This run uses the IHP SG13G2 PDK with a modified .lib file. The gates' delay, capacitance and power values were changed, so the results differ from those of the original IHP SG13G2. The other PDK files (.lef, .gds, wire RC) are unchanged.

==> src/rtl/seg7_scan_ctrl_pkg.sv <==
// rtl/seg7_scan_ctrl_pkg.sv - shared constants and font table for the 7-segment scan controller
package seg7_scan_ctrl_pkg;

  localparam int         SEG7_NUM_DIGITS = 8;
  localparam logic [7:0] SEG7_AN_OFF     = 8'hFF;
  localparam logic [6:0] SEG7_SEG_BLANK  = 7'h7F;

  // Active-low {g,f,e,d,c,b,a}
  localparam logic [6:0] FONT_0 = 7'b1000000;
  localparam logic [6:0] FONT_1 = 7'b1111001;
  localparam logic [6:0] FONT_2 = 7'b0100100;
  localparam logic [6:0] FONT_3 = 7'b0110000;
  localparam logic [6:0] FONT_4 = 7'b0011001;
  localparam logic [6:0] FONT_5 = 7'b0010010;
  localparam logic [6:0] FONT_6 = 7'b0000010;
  localparam logic [6:0] FONT_7 = 7'b1111000;
  localparam logic [6:0] FONT_8 = 7'b0000000;
  localparam logic [6:0] FONT_9 = 7'b0010000;
  localparam logic [6:0] FONT_A = 7'b0001000;
  localparam logic [6:0] FONT_B = 7'b0000011;
  localparam logic [6:0] FONT_C = 7'b1000110;
  localparam logic [6:0] FONT_D = 7'b0100001;
  localparam logic [6:0] FONT_E = 7'b0000110;
  localparam logic [6:0] FONT_F = 7'b0001110;

  typedef enum logic {
    PH_BLANK = 1'b0,
    PH_DRIVE = 1'b1
  } phase_e;

endpackage

==> src/rtl/seg7_scan_ctrl_seg_hex_decoder.sv <==
// rtl/seg7_scan_ctrl_seg_hex_decoder.sv - combinational hex nibble to active-low 7-segment font
module seg_hex_decoder
  import seg7_scan_ctrl_pkg::*;
(
  input  logic [3:0] nibble,
  output logic [6:0] font
);

  always_comb begin
    font = SEG7_SEG_BLANK;
    case (nibble)
      4'h0: font = FONT_0;
      4'h1: font = FONT_1;
      4'h2: font = FONT_2;
      4'h3: font = FONT_3;
      4'h4: font = FONT_4;
      4'h5: font = FONT_5;
      4'h6: font = FONT_6;
      4'h7: font = FONT_7;
      4'h8: font = FONT_8;
      4'h9: font = FONT_9;
      4'hA: font = FONT_A;
      4'hB: font = FONT_B;
      4'hC: font = FONT_C;
      4'hD: font = FONT_D;
      4'hE: font = FONT_E;
      4'hF: font = FONT_F;
      default: font = SEG7_SEG_BLANK;
    endcase
  end

endmodule

==> src/rtl/seg7_scan_ctrl.sv <==
// rtl/seg7_scan_ctrl.sv - 8-digit multiplexed 7-segment scanner with blanking and frame-aligned load
module seg7_scan_ctrl
  import seg7_scan_ctrl_pkg::*;
#(
  parameter int DIV_MAX      = 99999,
  parameter int BLANK_CYCLES = 1000
) (
  input  logic                       clk,
  input  logic                       rst_n,
  input  logic                       load_valid,
  output logic                       load_ready,
  input  logic [31:0]                data_in,
  input  logic [7:0]                 dp_in,
  input  logic [7:0]                 en_in,
  output logic [SEG7_NUM_DIGITS-1:0] an,
  output logic [6:0]                 seg,
  output logic                       dp,
  output logic                       frame_tick
);

  localparam int               CNT_W    = $clog2(DIV_MAX + 1);
  localparam logic [CNT_W-1:0] CNT_LAST = CNT_W'(DIV_MAX);

  logic [CNT_W-1:0] cnt;
  logic [2:0]       idx;
  phase_e           phase;
  logic             slot_end;
  logic             boundary;
  logic             accept;

  logic             pend_full;
  logic [31:0]      pend_data, act_data;
  logic [7:0]       pend_dp, act_dp;
  logic [7:0]       pend_en, act_en;
  logic [6:0]       font;

  always_comb begin
    slot_end = (cnt == CNT_LAST);
    boundary = slot_end && (idx == 3'd7);
    accept   = load_valid && !pend_full;
    // Signed compare keeps BLANK_CYCLES=0 meaning "no blank phase" without a constant-compare.
    phase    = (int'(cnt) < BLANK_CYCLES) ? PH_BLANK : PH_DRIVE;
  end

  assign load_ready = !pend_full;

  always_ff @(posedge clk or negedge rst_n) begin
    if (!rst_n) begin
      cnt <= '0;
      idx <= 3'd0;
    end else if (slot_end) begin
      cnt <= '0;
      idx <= idx + 3'd1;
    end else begin
      cnt <= cnt + CNT_W'(1);
    end
  end

  // Pending can only be filled while empty, so a boundary transfer and an accept never coincide.
  always_ff @(posedge clk or negedge rst_n) begin
    if (!rst_n) begin
      pend_full <= 1'b0;
      pend_data <= '0;
      pend_dp   <= '0;
      pend_en   <= '0;
      act_data  <= '0;
      act_dp    <= '0;
      act_en    <= '0;
    end else if (boundary && pend_full) begin
      act_data  <= pend_data;
      act_dp    <= pend_dp;
      act_en    <= pend_en;
      pend_full <= 1'b0;
    end else if (accept) begin
      pend_data <= data_in;
      pend_dp   <= dp_in;
      pend_en   <= en_in;
      pend_full <= 1'b1;
    end
  end

  seg_hex_decoder u_dec (
    .nibble(act_data[{idx, 2'b00} +: 4]),
    .font  (font)
  );

  always_ff @(posedge clk or negedge rst_n) begin
    if (!rst_n) begin
      an         <= SEG7_AN_OFF;
      seg        <= SEG7_SEG_BLANK;
      dp         <= 1'b1;
      frame_tick <= 1'b0;
    end else begin
      frame_tick <= boundary;
      if (phase == PH_DRIVE) begin
        an  <= act_en[idx] ? ~(8'b1 << idx) : SEG7_AN_OFF;
        seg <= font;
        dp  <= ~act_dp[idx];
      end else begin
        an  <= SEG7_AN_OFF;
        seg <= SEG7_SEG_BLANK;
        dp  <= 1'b1;
      end
    end
  end

endmodule

==> config.mk <==
export PLATFORM = ihp-sg13g2
export DESIGN_NAME = seg7_scan_ctrl
export DESIGN_NICKNAME = d
export VERILOG_FILES = /design/src/rtl/seg7_scan_ctrl_pkg.sv /design/src/rtl/seg7_scan_ctrl_seg_hex_decoder.sv /design/src/rtl/seg7_scan_ctrl.sv
export SDC_FILE = /design/constraint.sdc
export NUM_CORES = 1
export LEC_CHECK = 0
export BUFFER_PORTS_ARGS = -buffer_cell sg13g2_buf_2
export CORE_MARGIN = 24
export CORE_UTILIZATION = 45
export DETAILED_ROUTE_END_ITERATION = 16
export LIB_FILES = /design/modified/sg13g2_stdcell_typ_1p20V_25C.lib
export PLACE_DENSITY = 0.66
export RECOVER_POWER = 50
export SKIP_LAST_GASP = 1
export SLEW_MARGIN = 20
export SYNTH_ARGS = -nofsm -noshare
export SYNTH_HDL_FRONTEND = slang
export SYNTH_SLANG_ARGS = --single-unit
export TNS_END_PERCENT = 5
==> constraint.sdc <==
create_clock -name clk -period 1.4 [get_ports clk]
set_input_delay 0.28 -clock clk [delete_from_list [all_inputs] [get_ports clk]]
set_output_delay 0.28 -clock clk [all_outputs]
set_load 0.02 [all_outputs]
==> ihp-sg13g2_excerpts/config.mk <==
# Excerpt of ihp-sg13g2/config.mk
# A value set with ?= is a default, which the design's own settings replace.
export DONT_USE_CELLS += \
sg13g2_lgcp_1 \
sg13g2_sighold \
sg13g2_slgcp_1 \
sg13g2_dfrbp_2
export CORE_MARGIN ?= 17.5
export PLACE_DENSITY ?= 0.65
export MIN_ROUTING_LAYER    ?= Metal2
export MAX_ROUTING_LAYER    ?= Metal5
==> ihp-sg13g2_excerpts/tech.lef <==
# Excerpt of ihp-sg13g2/lef/sg13g2_tech.lef
LAYER Metal1
  TYPE ROUTING ;
  DIRECTION HORIZONTAL ;
  PITCH 0.42 ;
  WIDTH 0.16 ;
END Metal1
LAYER Metal2
  TYPE ROUTING ;
  DIRECTION VERTICAL ;
  PITCH 0.48 ;
  WIDTH 0.20 ;
END Metal2
LAYER Metal3
  TYPE ROUTING ;
  DIRECTION HORIZONTAL ;
  PITCH 0.42 ;
  WIDTH 0.20 ;
END Metal3
LAYER Metal4
  TYPE ROUTING ;
  DIRECTION VERTICAL ;
  PITCH 0.48 ;
  WIDTH 0.20 ;
END Metal4
LAYER Metal5
  TYPE ROUTING ;
  DIRECTION HORIZONTAL ;
  PITCH 0.42 ;
  WIDTH 0.20 ;
END Metal5
# Excerpt of ihp-sg13g2/lef/sg13g2_stdcell.lef
SITE CoreSite
  CLASS CORE ;
  SIZE 0.48 BY 3.78 ;
END CoreSite
==> ihp-sg13g2_excerpts/setRC.tcl <==
# Excerpt of ihp-sg13g2/setRC.tcl
# Resistance in kohm and capacitance in pF, per um of wire. Final timing uses extracted values instead.
set_layer_rc -layer Metal2 -resistance 2.53519E-03 -capacitance 1.69121E-04
set_layer_rc -layer Metal3 -resistance 1.54329E-03 -capacitance 1.82832E-04
set_layer_rc -layer Metal4 -resistance 6.31424E-04 -capacitance 1.66454E-04
set_layer_rc -layer Metal5 -resistance 6.84051E-04 -capacitance 8.57431E-05
set_wire_rc -signal -resistance 2.07259E-03 -capacitance 1.73072E-04
set_wire_rc -clock -resistance 2.48603E-03 -capacitance 1.44812E-04
==> ihp-sg13g2_excerpts/modified/cells.lib <==
/* modified .lib: these are not the original PDK's values */
/* Excerpt of the modified library that the flow read. It holds, for a selection of cell families,
   the type with the most instances after synthesis of run 1. Some cells of the worst setup path
   after synthesis of run 1 are included. Delay tables are given for some arcs of that path, cut to
   the rows and columns near its slews and loads. Of an arc's conditions, only those that set its
   delay on the path are kept. Further tables are examples, with their first few index points only.
   Other cells, attributes and tables are omitted. */
/* /design/modified/sg13g2_stdcell_typ_1p20V_25C.lib (modified) */
library (sg13g2_stdcell_typ_1p20V_25C) {
  delay_model : table_lookup;
  capacitive_load_unit (1,pf);
  leakage_power_unit : "1pW";
  time_unit : "1ns";
  voltage_unit : "1V";
  nom_voltage : 1.2;
  power_lut_template (POWER_7x7ds1) {
    variable_1 : input_transition_time;
    variable_2 : total_output_net_capacitance;
  }
  lu_table_template (TIMING_DELAY_7x7ds1) {
    variable_1 : input_net_transition;
    variable_2 : total_output_net_capacitance;
  }
  power_lut_template (passive_POWER_7x1ds1) {
    variable_1 : input_transition_time;
  }
  cell (sg13g2_a221oi_1) {
    area : 14.5152;
    cell_leakage_power : 262.041;
    pin (Y) {
      direction : "output";
      function : "!((A1*A2)+(B1*B2)+C1)";
      timing () {
        related_pin : "A1";
        timing_sense : negative_unate;
        timing_type : combinational;
        cell_rise (TIMING_DELAY_7x7ds1) {
          index_1 ("0.0186, 0.0966");
          index_2 ("0.001, 0.0234, 0.039");
          values ( \
            "0.0544629, 0.156749, 0.22691", \
            "0.0689199, 0.172278, 0.242614" \
          );
        }
      }
    }
    pin (A1) {
      direction : "input";
      capacitance : 0.00252157;
    }
    pin (A2) {
      direction : "input";
      capacitance : 0.0025521;
    }
    pin (B1) {
      direction : "input";
      capacitance : 0.00248585;
    }
    pin (B2) {
      direction : "input";
      capacitance : 0.0025675;
    }
    pin (C1) {
      direction : "input";
      capacitance : 0.00242752;
    }
  }
  cell (sg13g2_and2_1) {
    area : 9.072;
    cell_leakage_power : 195.406;
    pin (X) {
      direction : "output";
      function : "(A*B)";
    }
    pin (A) {
      direction : "input";
      capacitance : 0.00272054;
    }
    pin (B) {
      direction : "input";
      capacitance : 0.00271365;
    }
  }
  cell (sg13g2_and3_2) {
    area : 12.7008;
    pin (X) {
      direction : "output";
      function : "(A*B*C)";
      timing () {
        related_pin : "C";
        timing_sense : positive_unate;
        timing_type : combinational;
        cell_rise (TIMING_DELAY_7x7ds1) {
          index_1 ("0.0186, 0.0966, 0.174");
          index_2 ("0.001, 0.0468, 0.078");
          values ( \
            "0.11751, 0.201086, 0.24356", \
            "0.145731, 0.229567, 0.272382", \
            "0.167241, 0.252245, 0.295136" \
          );
        }
      }
    }
    pin (A) {
      direction : "input";
      capacitance : 0.00273327;
    }
    pin (B) {
      direction : "input";
      capacitance : 0.00270064;
    }
    pin (C) {
      direction : "input";
      capacitance : 0.00270479;
    }
  }
  cell (sg13g2_buf_1) {
    area : 7.2576;
    cell_leakage_power : 216.221;
    pin (X) {
      direction : "output";
      function : "A";
    }
    pin (A) {
      direction : "input";
      capacitance : 0.00226339;
    }
  }
  cell (sg13g2_buf_16) {
    area : 45.36;
    pin (X) {
      direction : "output";
      function : "A";
      timing () {
        related_pin : "A";
        timing_sense : positive_unate;
        timing_type : combinational;
        cell_fall (TIMING_DELAY_7x7ds1) {
          index_1 ("0.0186, 0.0966");
          index_2 ("0.001, 0.3744");
          values ( \
            "0.0378737, 0.077736", \
            "0.0600942, 0.100733" \
          );
        }
      }
    }
    pin (A) {
      direction : "input";
      capacitance : 0.0170499;
    }
  }
  cell (sg13g2_dfrbpq_1) {
    area : 48.9888;
    cell_leakage_power : 581.988;
    pin (Q) {
      direction : "output";
      function : "IQ";
      timing () {
        related_pin : "CLK";
        timing_sense : non_unate;
        timing_type : rising_edge;
        cell_rise (TIMING_DELAY_7x7ds1) {
          index_1 ("0.0186, 0.0966");
          index_2 ("0.001, 0.0234");
          values ( \
            "0.142244, 0.201616", \
            "0.176434, 0.236329" \
          );
        }
      }
    }
    pin (CLK) {
      direction : "input";
      capacitance : 0.00315744;
      internal_power () {
        rise_power (passive_POWER_7x1ds1) {
          index_1 ("0.0186, 0.0966, 0.174");
          values ( \
            "0.00961072, 0.00927463, 0.0092976" \
          );
        }
      }
    }
    pin (D) {
      direction : "input";
      capacitance : 0.00161837;
    }
    pin (RESET_B) {
      direction : "input";
      capacitance : 0.00579879;
    }
    ff (IQ,IQN) {
      clear : "RESET_B'";
      clocked_on : "CLK";
      next_state : "D";
    }
  }
  cell (sg13g2_inv_1) {
    area : 5.4432;
    cell_leakage_power : 85.6844;
    pin (Y) {
      direction : "output";
      function : "!(A)";
      timing () {
        related_pin : "A";
        timing_sense : negative_unate;
        timing_type : combinational;
        cell_rise (TIMING_DELAY_7x7ds1) {
          index_1 ("0.0186, 0.0966");
          index_2 ("0.001, 0.0234");
          values ( \
            "0.0108993, 0.0449954", \
            "0.0211117, 0.0675109" \
          );
        }
      }
    }
    pin (A) {
      direction : "input";
      capacitance : 0.00249468;
    }
  }
  cell (sg13g2_mux2_1) {
    area : 18.144;
    cell_leakage_power : 315.314;
    pin (X) {
      direction : "output";
      function : "(!S*A0)+(S*A1)";
      timing () {
        related_pin : "S";
        timing_sense : negative_unate;
        timing_type : combinational;
        when : "(A0 * !A1)";
        cell_rise (TIMING_DELAY_7x7ds1) {
          index_1 ("0.0186, 0.0966");
          index_2 ("0.001, 0.0234, 0.039");
          values ( \
            "0.0797378, 0.127515, 0.157656", \
            "0.102715, 0.150564, 0.180715" \
          );
        }
      }
      internal_power () {
        related_pin : "S";
        rise_power (POWER_7x7ds1) {
          index_1 ("0.0186, 0.0966");
          index_2 ("0.001, 0.0234, 0.039");
          values ( \
            "0.012889, 0.0134295, 0.0134685", \
            "0.0127593, 0.0132724, 0.0133553" \
          );
        }
      }
    }
    pin (A0) {
      direction : "input";
      capacitance : 0.00297519;
    }
    pin (A1) {
      direction : "input";
      capacitance : 0.00308653;
    }
    pin (S) {
      direction : "input";
      capacitance : 0.00540383;
    }
  }
  cell (sg13g2_nand2_1) {
    area : 7.2576;
    cell_leakage_power : 101.557;
    pin (Y) {
      direction : "output";
      function : "!(A*B)";
    }
    pin (A) {
      direction : "input";
      capacitance : 0.00242418;
    }
    pin (B) {
      direction : "input";
      capacitance : 0.00250162;
    }
  }
  cell (sg13g2_nand2_2) {
    area : 10.8864;
    pin (Y) {
      direction : "output";
      function : "!(A*B)";
      timing () {
        related_pin : "B";
        timing_sense : negative_unate;
        timing_type : combinational;
        cell_fall (TIMING_DELAY_7x7ds1) {
          index_1 ("0.0186, 0.0966");
          index_2 ("0.001, 0.0468, 0.078");
          values ( \
            "0.0181115, 0.0719199, 0.107826", \
            "0.030972, 0.0918826, 0.128175" \
          );
        }
      }
    }
    pin (A) {
      direction : "input";
      capacitance : 0.00469696;
    }
    pin (B) {
      direction : "input";
      capacitance : 0.00479903;
    }
  }
  cell (sg13g2_nor2_1) {
    area : 7.2576;
    cell_leakage_power : 77.9481;
    pin (Y) {
      direction : "output";
      function : "!(A+B)";
      internal_power () {
        related_pin : "B";
        rise_power (POWER_7x7ds1) {
          index_1 ("0.0186, 0.0966, 0.174");
          index_2 ("0.001, 0.0234");
          values ( \
            "0.00201821, 0.00239569", \
            "0.00194284, 0.00216684", \
            "0.00208206, 0.00214686" \
          );
        }
      }
    }
    pin (A) {
      direction : "input";
      capacitance : 0.00282783;
    }
    pin (B) {
      direction : "input";
      capacitance : 0.00271473;
    }
  }
  cell (sg13g2_nor4_2) {
    area : 21.7728;
    pin (Y) {
      direction : "output";
      function : "!(A+B+C+D)";
      timing () {
        related_pin : "B";
        timing_sense : negative_unate;
        timing_type : combinational;
        cell_rise (TIMING_DELAY_7x7ds1) {
          index_1 ("0.0186, 0.0966, 0.174");
          index_2 ("0.001, 0.0468, 0.078");
          values ( \
            "0.0915057, 0.32784, 0.486522", \
            "0.113324, 0.350801, 0.5098", \
            "0.127524, 0.369062, 0.528398" \
          );
        }
      }
    }
    pin (A) {
      direction : "input";
      capacitance : 0.00535576;
    }
    pin (B) {
      direction : "input";
      capacitance : 0.00531696;
    }
    pin (C) {
      direction : "input";
      capacitance : 0.00527502;
    }
    pin (D) {
      direction : "input";
      capacitance : 0.00514659;
    }
  }
  cell (sg13g2_o21ai_1) {
    area : 9.072;
    cell_leakage_power : 192.493;
    pin (Y) {
      direction : "output";
      function : "!((A1+A2)*B1)";
      timing () {
        related_pin : "A1";
        timing_sense : negative_unate;
        timing_type : combinational;
        cell_rise (TIMING_DELAY_7x7ds1) {
          index_1 ("0.0186, 0.0966");
          index_2 ("0.001, 0.0234, 0.039");
          values ( \
            "0.0568153, 0.190083, 0.281336", \
            "0.0810461, 0.217627, 0.309121" \
          );
        }
      }
    }
    pin (A1) {
      direction : "input";
      capacitance : 0.00340527;
    }
    pin (A2) {
      direction : "input";
      capacitance : 0.00337401;
    }
    pin (B1) {
      direction : "input";
      capacitance : 0.00324173;
    }
  }
  cell (sg13g2_or2_1) {
    area : 9.072;
    cell_leakage_power : 213.705;
    pin (X) {
      direction : "output";
      function : "(A+B)";
      timing () {
        related_pin : "A";
        timing_sense : positive_unate;
        timing_type : combinational;
        cell_rise (TIMING_DELAY_7x7ds1) {
          index_1 ("0.0186, 0.0966");
          index_2 ("0.001, 0.0234");
          values ( \
            "0.03382, 0.0734046", \
            "0.0561182, 0.0960168" \
          );
        }
      }
    }
    pin (A) {
      direction : "input";
      capacitance : 0.00222187;
    }
    pin (B) {
      direction : "input";
      capacitance : 0.00206741;
    }
  }
  cell (sg13g2_xnor2_1) {
    area : 14.5152;
    cell_leakage_power : 222.034;
    pin (Y) {
      direction : "output";
      function : "!(A^B)";
      timing () {
        related_pin : "A";
        timing_sense : non_unate;
        timing_type : combinational;
        cell_rise (TIMING_DELAY_7x7ds1) {
          index_1 ("0.0186, 0.0966");
          index_2 ("0.001, 0.0234, 0.039");
          values ( \
            "0.0369893, 0.126762, 0.187916", \
            "0.0557177, 0.148636, 0.210038" \
          );
        }
      }
    }
    pin (A) {
      direction : "input";
      capacitance : 0.00511583;
    }
    pin (B) {
      direction : "input";
      capacitance : 0.00463036;
    }
  }
}
# results with the modified .lib
Yosys cells after proc, flatten, opt, wreduce, memory -nomap -nowiden. Memories as Yosys holds them, arrays and structs flattened. Cells that the tools add are included.

Flip-flop bits (word level): 134. Memory bits (read-only): 112. Memories: 1.

Add/subtract/negate cells: 2. $lt $le $gt $ge: 2. Eq/ne operators: 2. Shifts and indexed selects: 2. Muxes and demuxes: 11. Bitwise operators: 3. Reduce and logical (&&, ||, !) cells: 6.

Memories: (name not given) (words 16, bits a word 7, read ports 1, clocked after memory_dff 0, write ports 0, line seg7_scan_ctrl_seg_hex_decoder.sv:11) `case (nibble)`.

Operators with widths (count): 32-bit by 6-bit indexed part select with 4-bit output (1); 17-bit by 1-bit adder with 17-bit output (second input constant) (1); 17-bit == test (second input constant) (1); 17-bit by 10-bit less-than comparator with 1-bit output (second input constant) (1); 17-bit two-way mux (1); 8-bit two-way mux (2); 8-bit NOT (1); 1-bit by 3-bit left shift with 8-bit output (first input constant) (1); 7-bit two-way mux (1); 1-bit binary-select mux with 3-bit select (2); 1-bit two-way mux (5); 3-bit by 4-bit less-than comparator with 1-bit output (second input constant) (1); 3-bit by 1-bit adder with 3-bit output (second input constant) (1); 3-bit == test (second input constant) (1); 1-bit logical AND (3); 1-bit NOT (2); 2-bit AND reduction (1); 2-bit nonzero test (1); 1-bit logical NOT (1).

Logic depth before layout (Yosys ltp). Gate-level depths: netlist of run 1.

Word-level depth: 5. Gate-level depth with buffers: 12. Mapped depth without buffers: 7.

By module. A second synthesis of run 1 with hierarchy kept.

Cell total of the unflattened synthesis: 414. Area, all modules: 10523.4 um^2.

By module, submodules not included: seg7_scan_ctrl (instances 1, cells each 379, area each 10186.0 um^2, seq. area each 6564.5 um^2); seg_hex_decoder (instances 1, cells each 35, area each 337.3 um^2, seq. area each 0.0 um^2).

Least setup slack after synthesis of run 1. No wires, ideal clock.

Kind: reg2reg. Start point: register cnt[0]. End point: register act_data[11]. Arrival time: 0.950 ns. Data required time: 1.295 ns. Setup slack: 0.345 ns. Cell stages (with the launch flop): 12. Path buffers: 5. Clock period less this slack: 1.055 ns. Path through: dfrbpq_1 -> and4_1 -> buf_2 -> nand2_2 -> nor4_2 -> buf_4 -> and3_2 -> nand2_2 -> buf_4 -> buf_16 -> buf_16 -> mux2_1.

Longest elaborated chain between the ends: 3.

RTL lines: start: declaration (line seg7_scan_ctrl.sv:24) `logic [CNT_W-1:0] cnt;`; start signal: assignment (line seg7_scan_ctrl.sv:55) `cnt <= cnt + CNT_W'(1);`; 17-bit == test (line seg7_scan_ctrl.sv:38) `slot_end = (cnt == CNT_LAST);`; 1-bit logical AND (line seg7_scan_ctrl.sv:39) `boundary = slot_end && (idx == 3'd7);`; via boundary (line seg7_scan_ctrl.sv:28) `logic boundary;`; 1-bit logical AND (line seg7_scan_ctrl.sv:69) `end else if (boundary && pend_full) begin`; end signal: assignment (line seg7_scan_ctrl.sv:70) `act_data <= pend_data;`; end: declaration (line seg7_scan_ctrl.sv:32) `logic [31:0] pend_data, act_data;`.

The timed path passes the listed nets, and every way through them passes these cells. A chain may end at the register's enable or synchronous reset.

Final worst setup path of run 1.
Start point: register cnt[1]. End point: register act_data[13].

Same word-level chain as after synthesis.

The excerpt's cells in the synthesized netlist of run 1.
Instances and area: dfrbpq_1 (count 134, total area 6564.5 um^2); mux2_1 (count 102, total area 1850.7 um^2); nor2_1 (count 26, total area 188.7 um^2); inv_1 (count 24, total area 130.6 um^2); nand2_1 (count 17, total area 123.4 um^2); buf_1 (count 14, total area 101.6 um^2); o21ai_1 (count 13, total area 117.9 um^2); xnor2_1 (count 11, total area 159.7 um^2); and2_1 (count 7, total area 63.5 um^2); a221oi_1 (count 5, total area 72.6 um^2); buf_16 (count 2, total area 90.7 um^2); nand2_2 (count 2, total area 21.8 um^2); or2_1 (count 2, total area 18.1 um^2); nor4_2 (count 1, total area 21.8 um^2); and3_2 (count 1, total area 12.7 um^2); types not in the excerpt (16) (count 65, total area 936.2 um^2); all cells (count 426, total area 10474.5 um^2).

Cell delays on the worst setup path before layout of run 1. No wires, ideal clock.

Kind: reg2reg. Launch clock arrival: 0.0000 ns.

Arc by arc: dfrbpq_1 (arc CLK -> Q, edges rise -> rise, slew at the input 0.0000 ns, fanout 5, load capacitance 0.0154 pF, cell delay 0.1723 ns, output arrival 0.1723 ns); and4_1 (arc B -> X, edges rise -> rise, slew at the input 0.0661 ns, fanout 1, load capacitance 0.0027 pF, cell delay 0.1426 ns, output arrival 0.3149 ns); buf_2 (arc A -> X, edges rise -> rise, slew at the input 0.0356 ns, fanout 5, load capacitance 0.0178 pF, cell delay 0.0541 ns, output arrival 0.3690 ns); nand2_2 (arc B -> Y, edges rise -> fall, slew at the input 0.0290 ns, fanout 1, load capacitance 0.0053 pF, cell delay 0.0250 ns, output arrival 0.3940 ns); nor4_2 (arc B -> Y, edges fall -> rise, slew at the input 0.0187 ns, fanout 1, load capacitance 0.0039 pF, cell delay 0.1063 ns, output arrival 0.5003 ns); buf_4 (arc A -> X, edges rise -> rise, slew at the input 0.0825 ns, fanout 10, load capacitance 0.0295 pF, cell delay 0.0772 ns, output arrival 0.5774 ns); and3_2 (arc C -> X, edges rise -> rise, slew at the input 0.0290 ns, fanout 2, load capacitance 0.0066 pF, cell delay 0.1315 ns, output arrival 0.7089 ns); nand2_2 (arc B -> Y, edges rise -> fall, slew at the input 0.0397 ns, fanout 1, load capacitance 0.0036 pF, cell delay 0.0247 ns, output arrival 0.7336 ns); buf_4 (arc A -> X, edges fall -> fall, slew at the input 0.0168 ns, fanout 4, load capacitance 0.0274 pF, cell delay 0.0479 ns, output arrival 0.7816 ns); buf_16 (arc A -> X, edges fall -> fall, slew at the input 0.0213 ns, fanout 10, load capacitance 0.0650 pF, cell delay 0.0455 ns, output arrival 0.8270 ns); buf_16 (arc A -> X, edges fall -> fall, slew at the input 0.0169 ns, fanout 10, load capacitance 0.0513 pF, cell delay 0.0428 ns, output arrival 0.8698 ns); mux2_1 (arc S -> X, edges fall -> rise, slew at the input 0.0153 ns, fanout 1, load capacitance 0.0016 pF, cell delay 0.0800 ns, output arrival 0.9498 ns).

Arrival time: 0.9498 ns. Data required time: 1.2951 ns. Setup slack: 0.3453 ns.

# results with the modified .lib
==> run metrics, run 1 <==
maximum fanout along the worst path=8; worst slack at placement=209.9 ps; Post-CTS Hold Buffers=0; via count of the first global-routing pass=3949; startpoint class of the critical path=register; setup-violating endpoint count in the final report=0; post-CTS sizing=0; launch instance of the worst min-delay path=data_in[7]; final period demand of the worst path=1192 ps; post-route worst hold slack=204.1 ps; number of buffers inserted during clock tree synthesis=49; final sum of negative setup slack=0 ps; maximum vdd ir drop=5057 uV; violated checks=fanout limit; post-synthesis sequential area ratio=62.67%; count of unique library cells instantiated by Yosys=31; Critical Path End Type=register; Critical path origin=cnt[1]; Mapped Avg Cell Area=24.59 sq um; number of vias after detailed routing=3453; Global Route Metal4 Usage=0.1001%; worst clock skew on the final layout=11.69 ps; max-fanout violation count=1; area share of the largest cell type after synthesis=62.67%; worst hold path type=primary input to register; number of setup buffers added after CTS=0; result of the run=complete, but fails checks; list of most frequent post-synthesis cells=dfrbpq_1, mux2_1, nor2_1; Well Taps=0; number of diodes added for antenna fixing=0; share of power burned in registers=51.7%; transition at the pin with the smallest max-transition slack=216.2 ps; post-synth net total=477; category of the most critical setup path=register to register; total congestion overflow=0; instance count of the mapped netlist=426; Arr. time, crit path=1290 ps; Relative slew margins=91.38%; switching power summed over all nets=0.001573 W; synthesized flop and latch total=134; Global Route Metal2 Usage=13.59%; detailed router's first-iteration violation count=142; Remaining DRCs=0; Comb power frac=2.5%; clock-pin slew reported for the worst setup and hold paths after clock tree synthesis=20 ps; placed instance area=11210 sq um; post-DR vias/cell=5.995; Metal3 track demand over resource=9.513%; overall die height=200.6 um; weighted congestion reported at the end of routability-driven placement=0.4939; detailed-route wire length=16280 um; static leakage=1060 nW; setup repair after global routing missed its margin=false; Synth area leaders=dfrbpq_1, mux2_1, mux4_1, nor2_1, xnor2_1; first-pass iteration count of the detailed router=4; CTS H-Tree Depth=5; cell internal power dissipation=0.007606 W; post-detail-place hpwl=12160 um; number of hold violations in the final report=0; cell accounting for the most synthesized area=dfrbpq_1; initial standard-cell utilization of the core=46.70%; switching power as a share of total power=17.13%; I/O pins=69; final standard cell count with taps included and fillers excluded=576; Die W=200.6 um; Cell Pwr Density=717.4 nW/um^2; placeable core region=22430 sq um; row count=39; Sink Count=134; wire length of the first global-routing pass=25730 um; Slew Viols, Final=0; share of cells above drive strength 1=23.26%; clock tree from TritonCTS=done; share of the clock period used by the worst path=85.17%; count of buffers inserted at the top-level ports=68; source of the worst register-to-register timing path=cnt[1]; number of buffers on the longest clock path=3; relative area change from synthesis to final layout=22.15%; data required time at the worst endpoint=1490 ps; most utilized layer in the global route result=Metal2; antenna violations before repair=0; Total Die Area=40230 sq um; leading register cell type out of synthesis=dfrbpq_1; average wire length per cell after detail routing=28.27 um; number of placed instances with taps included=521; CTS root buffer=buf_8; cell with the most instances after synthesis=dfrbpq_1; clock latency reported for the late side of the worst-skew pair=210 ps; pin count of the biggest net entering global routing=17; number of nets in the finished design=623; Fmax=838.7 MHz; summed instance area of the synthesized netlist=10470 sq um; worst setup margin=207.7 ps; fill cell instance count of the final layout=1118; post-route cell area=12800 sq um; total routing usage reported by global routing=5.691%; clock network fraction of design power=45.8%; Synthesis Warnings=1; Antenna Nets Post-Route=0; number of maximum-capacitance violations=0
[worst paths after layout]
kind                           endpoint  slack [ps]  cells after the start
hold / removal             pend_data[7]         200                      2
min in group asynchronous   act_data[6]         340                      2
setup reg to reg           act_data[13]         210                      8
hold reg to reg                 cnt[14]         240                      1
max in group asynchronous  act_data[21]         710                      4
setup / recovery           act_data[13]         210                      8
[layout make-up]
class | instances | area (sq um) | share of cell area [%]
Clock buffer | 55 | 1591 | 12.44
Multi-Input combinational cell | 242 | 3469 | 27.11
Timing Repair Buffer | 121 | 1040 | 8.125
Sequential cell | 134 | 6565 | 51.30
Inverter | 24 | 130.6 | 1.021
[critical path, stage by stage, from the launching register on]
cell,delay [ps]
dfrbpq_1,190
and4_1,220
nand2_2,40
nor4_2,140
and3_2,170
nand2_2,90
buf_8,70
buf_1,80
mux2_1,100
[cell usage in the layout (no fill, tap or decap), types with 10 or more instances in the layout]
cell / instances
dfrbpq_1: 134
mux2_1: 102
buf_2: 72
buf_1: 46
buf_8: 34
nor2_1: 26
inv_1: 24
nand2_1: 17
buf_16: 16
o21ai_1: 13
xnor2_1: 11
nand3_1: 10
[per-layer routing]
| metal | wire, um | part of all wire (%) | vias to the layer above |
|---|---|---|---|
| Metal5 | 0 | 0 | - |
| Metal4 | 193 | 1.2 | 0 |
| Metal3 | 7541 | 46 | 20 |
| Metal2 | 8545 | 52 | 1545 |
| Metal1 | - | - | 1888 |
[stage by stage]
step	power, W	utilization (%)
2_1_floorplan	0.004857	-
3_3_place_gp	0.004991	49.98
3_5_place_dp	0.004996	49.98
4_1_cts	0.009241	57.07
5_1_grt	0.009458	57.04
6_report	0.009180	57.04
[cell families (layout without fill, tap and decap cells)]
kind of cell,count (synthesis),after routing,synth area share [%]
flip-flops,134,134,62.67
multiplexers,110,110,20.58
AND/OR/NAND/NOR,89,89,7.500
buffers and inverters,50,200,4.209
AO/OA/AOI/OAI,24,24,2.408
XOR/XNOR,19,19,2.633
[sequential cells by signal, summed over array words and instances, names as in the netlist]
| register | cells |
|---|---|
| act_data | 32 |
| frame_tick | 1 |
| pend_full | 1 |
| cnt | 17 |
| act_dp | 8 |
| pend_en | 8 |
| pend_dp | 8 |
| an | 8 |
| act_en | 8 |
| seg | 7 |
| pend_data | 32 |
| idx | 3 |
| dp | 1 |
[power by group through the flow]
| stage | registers [W] | clock network [W] | logic (W) |
|---|---|---|---|
| after global placement | 0.00476 | 0 | 0.000227 |
| after CTS | 0.00475 | 0.00426 | 0.000234 |
| after floorplan | 0.00474 | 0 | 0.000119 |
| after global routing | 0.00476 | 0.00445 | 0.000250 |
| after detailed placement | 0.00476 | 0 | 0.000231 |
| final | 0.00474 | 0.00421 | 0.000230 |
Power figures use the tool's default switching activity.
==> inputs of run 2 (changes only) <==
--- a/config.mk
+++ b/config.mk
@@ -8,6 +8,7 @@
 export BUFFER_PORTS_ARGS = -buffer_cell sg13g2_buf_2
 export CORE_MARGIN = 24
 export CORE_UTILIZATION = 45
+export CTS_BUF_LIST = sg13g2_buf_8
 export DETAILED_ROUTE_END_ITERATION = 16
 export LIB_FILES = /design/modified/sg13g2_stdcell_typ_1p20V_25C.lib
 export PLACE_DENSITY = 0.66
# results with the modified .lib
==> run 2 against run 1 <==
  * The flow still finishes with violations (fanout limit)
  * Wire length fell by 1.2%
  * Sequential power barely moved
  * Design area fell by 3.2%
  * Maximum frequency rose by 1.1%
  * First-iteration DRC count fell by 1.4%
  * Global-route usage fell by 0.090 points
  * Non-clock buffer count did not move
  * Critical path depth did not move
  * Clock skew fell by 4.2 ps
  * Register-to-register slack barely moved
  * Total power fell by 9.7%
  * Final cell count did not move
  * Critical endpoint is now act_data[10]
  * Highest routed layer unchanged
==> run metrics, run 2 (synthesized netlist as in run 1, its figures left out) <==
share of the clock period used by the worst path=84.21%; worst clock skew on the final layout=7.485 ps; category of the most critical setup path=register to register; number of vias after detailed routing=3447; Sink Count=134; Die W=200.6 um; worst hold path type=primary input to register; pin count of the biggest net entering global routing=17; number of hold violations in the final report=0; final sum of negative setup slack=0 ps; CTS root buffer=buf_8; share of cells above drive strength 1=22.05%; total congestion overflow=0; overall die height=200.6 um; wire length of the first global-routing pass=25440 um; CTS H-Tree Depth=5; startpoint class of the critical path=register; detailed-route wire length=16080 um; max-fanout violation count=1; initial standard-cell utilization of the core=46.70%; number of nets in the finished design=623; commonest non-fill, non-tap cells in the layout=dfrbpq_1, mux2_1, buf_2; post-route worst hold slack=244.4 ps; data required time at the worst endpoint=1460 ps; total routing usage reported by global routing=5.600%; cell mode on critical path=nand2_2; antenna violations before repair=0; I/O pins=69; family of cells with the greatest summed delay on the critical path=simple AND/OR/NAND/NOR gates; transition at the pin with the smallest max-transition slack=214.3 ps; Fmax=848.3 MHz; average wire length per cell after detail routing=27.92 um; Slew Viols, Final=0; Well Taps=0; post-DR vias/cell=5.984; worst setup margin=221.1 ps; detailed router's first-iteration violation count=140; critical-path cell list=and4_1 > nand2_2 > nor4_2 > and3_2 > nand2_2 > buf_8 > buf_1 > mux2_1; result of the run=complete, but fails checks; via count of the first global-routing pass=3939; length of routed Metal3 wiring=7573 um; number of setup buffers added after CTS=0; clock-pin slew reported for the worst setup and hold paths after clock tree synthesis=20 ps; number of buffers on the longest clock path=3; registers with the most flip-flops=act_data: 32 flops, pend_data: 32 flops, cnt: 17 flops; placeable core region=22430 sq um; Total Die Area=40230 sq um; Relative slew margins=91.45%; setup-violating endpoint count in the final report=0; Post-CTS Hold Buffers=0; final period demand of the worst path=1179 ps; post-detail-place hpwl=12160 um; clock tree from TritonCTS=done; relative area change from synthesis to final layout=18.29%; worst slack at placement=209.9 ps; Cell Pwr Density=668.8 nW/um^2; static leakage=1072 nW; number of diodes added for antenna fixing=0; length of routed Metal4 wiring=91 um; number of maximum-capacitance violations=0; setup repair after global routing missed its margin=false; clock latency reported for the late side of the worst-skew pair=170 ps; post-CTS sizing=0; violated checks=fanout limit; highest-delay cell along the critical path=and4_1; row count=39; most frequent standard cell in the layout excluding fill and tap cells=dfrbpq_1; Remaining DRCs=0; crit-path max cell delay=220 ps; buffer and inverter count on the worst path=2; weighted congestion reported at the end of routability-driven placement=0.4939; first-pass iteration count of the detailed router=4; Arr. time, crit path=1240 ps; maximum fanout along the worst path=8; maximum vdd ir drop=9774 uV; number of buffers inserted during clock tree synthesis=49; Metal2 layer wirelength in the final routing=8418 um; Critical Path End Type=register; count of buffers inserted at the top-level ports=68; Antenna Nets Post-Route=0
run 2: changes by cell type in the layout (fill, tap and decap cells not counted), sizes merged:
cell and delta:
inv +6, buf -6
run 2: layer usage:
layer	global-route usage (%)	part of all wire, %	vias to the layer above
Metal5	0	0	-
Metal1	-	-	1882
Metal2	13.34	52	1550
Metal3	9.461	47	15
Metal4	0	0.57	0
run 2: per-stage QoR:
step	area, sq um	total power [W]	util (%)	std cells
floorplan	10470	0.004857	-	426
global placement	11210	0.004991	49.98	521
detailed placement	11210	0.004996	49.98	521
CTS	12400	0.008339	55.28	576
global route	12390	0.008544	55.24	576
finish	12390	0.008286	55.24	576
run 2: final timing paths:
path / startpoint / to / slack, ps / cells after the start
max: cnt[0] / act_data[10] / 220 / 8
min in group asynchronous: rst_n / act_data[6] / 380 / 2
max in group asynchronous: rst_n / act_data[21] / 670 / 4
min: data_in[7] / pend_data[7] / 240 / 2
max reg2reg: cnt[0] / act_data[10] / 220 / 8
min reg2reg: cnt[14] / cnt[14] / 240 / 1
run 2: cell type report:
class,count,area (sq um)
Clock buffer,49,1156
Timing Repair Buffer,121,1038
Clock inverter,6,32.66
Inverter,24,130.6
Fill cell,1157,10040
Multi-Input combinational cell,242,3469
Sequential cell,134,6565
run 2: power breakdown:
part / total (W) / switching [W] / internal (W)
Sequential: 0.00474 / 0.0000631 / 0.00468
Combinational: 0.000229 / 0.0000860 / 0.000143
Clock: 0.00332 / 0.00127 / 0.00205
Total: 0.00829 / 0.00142 / 0.00687
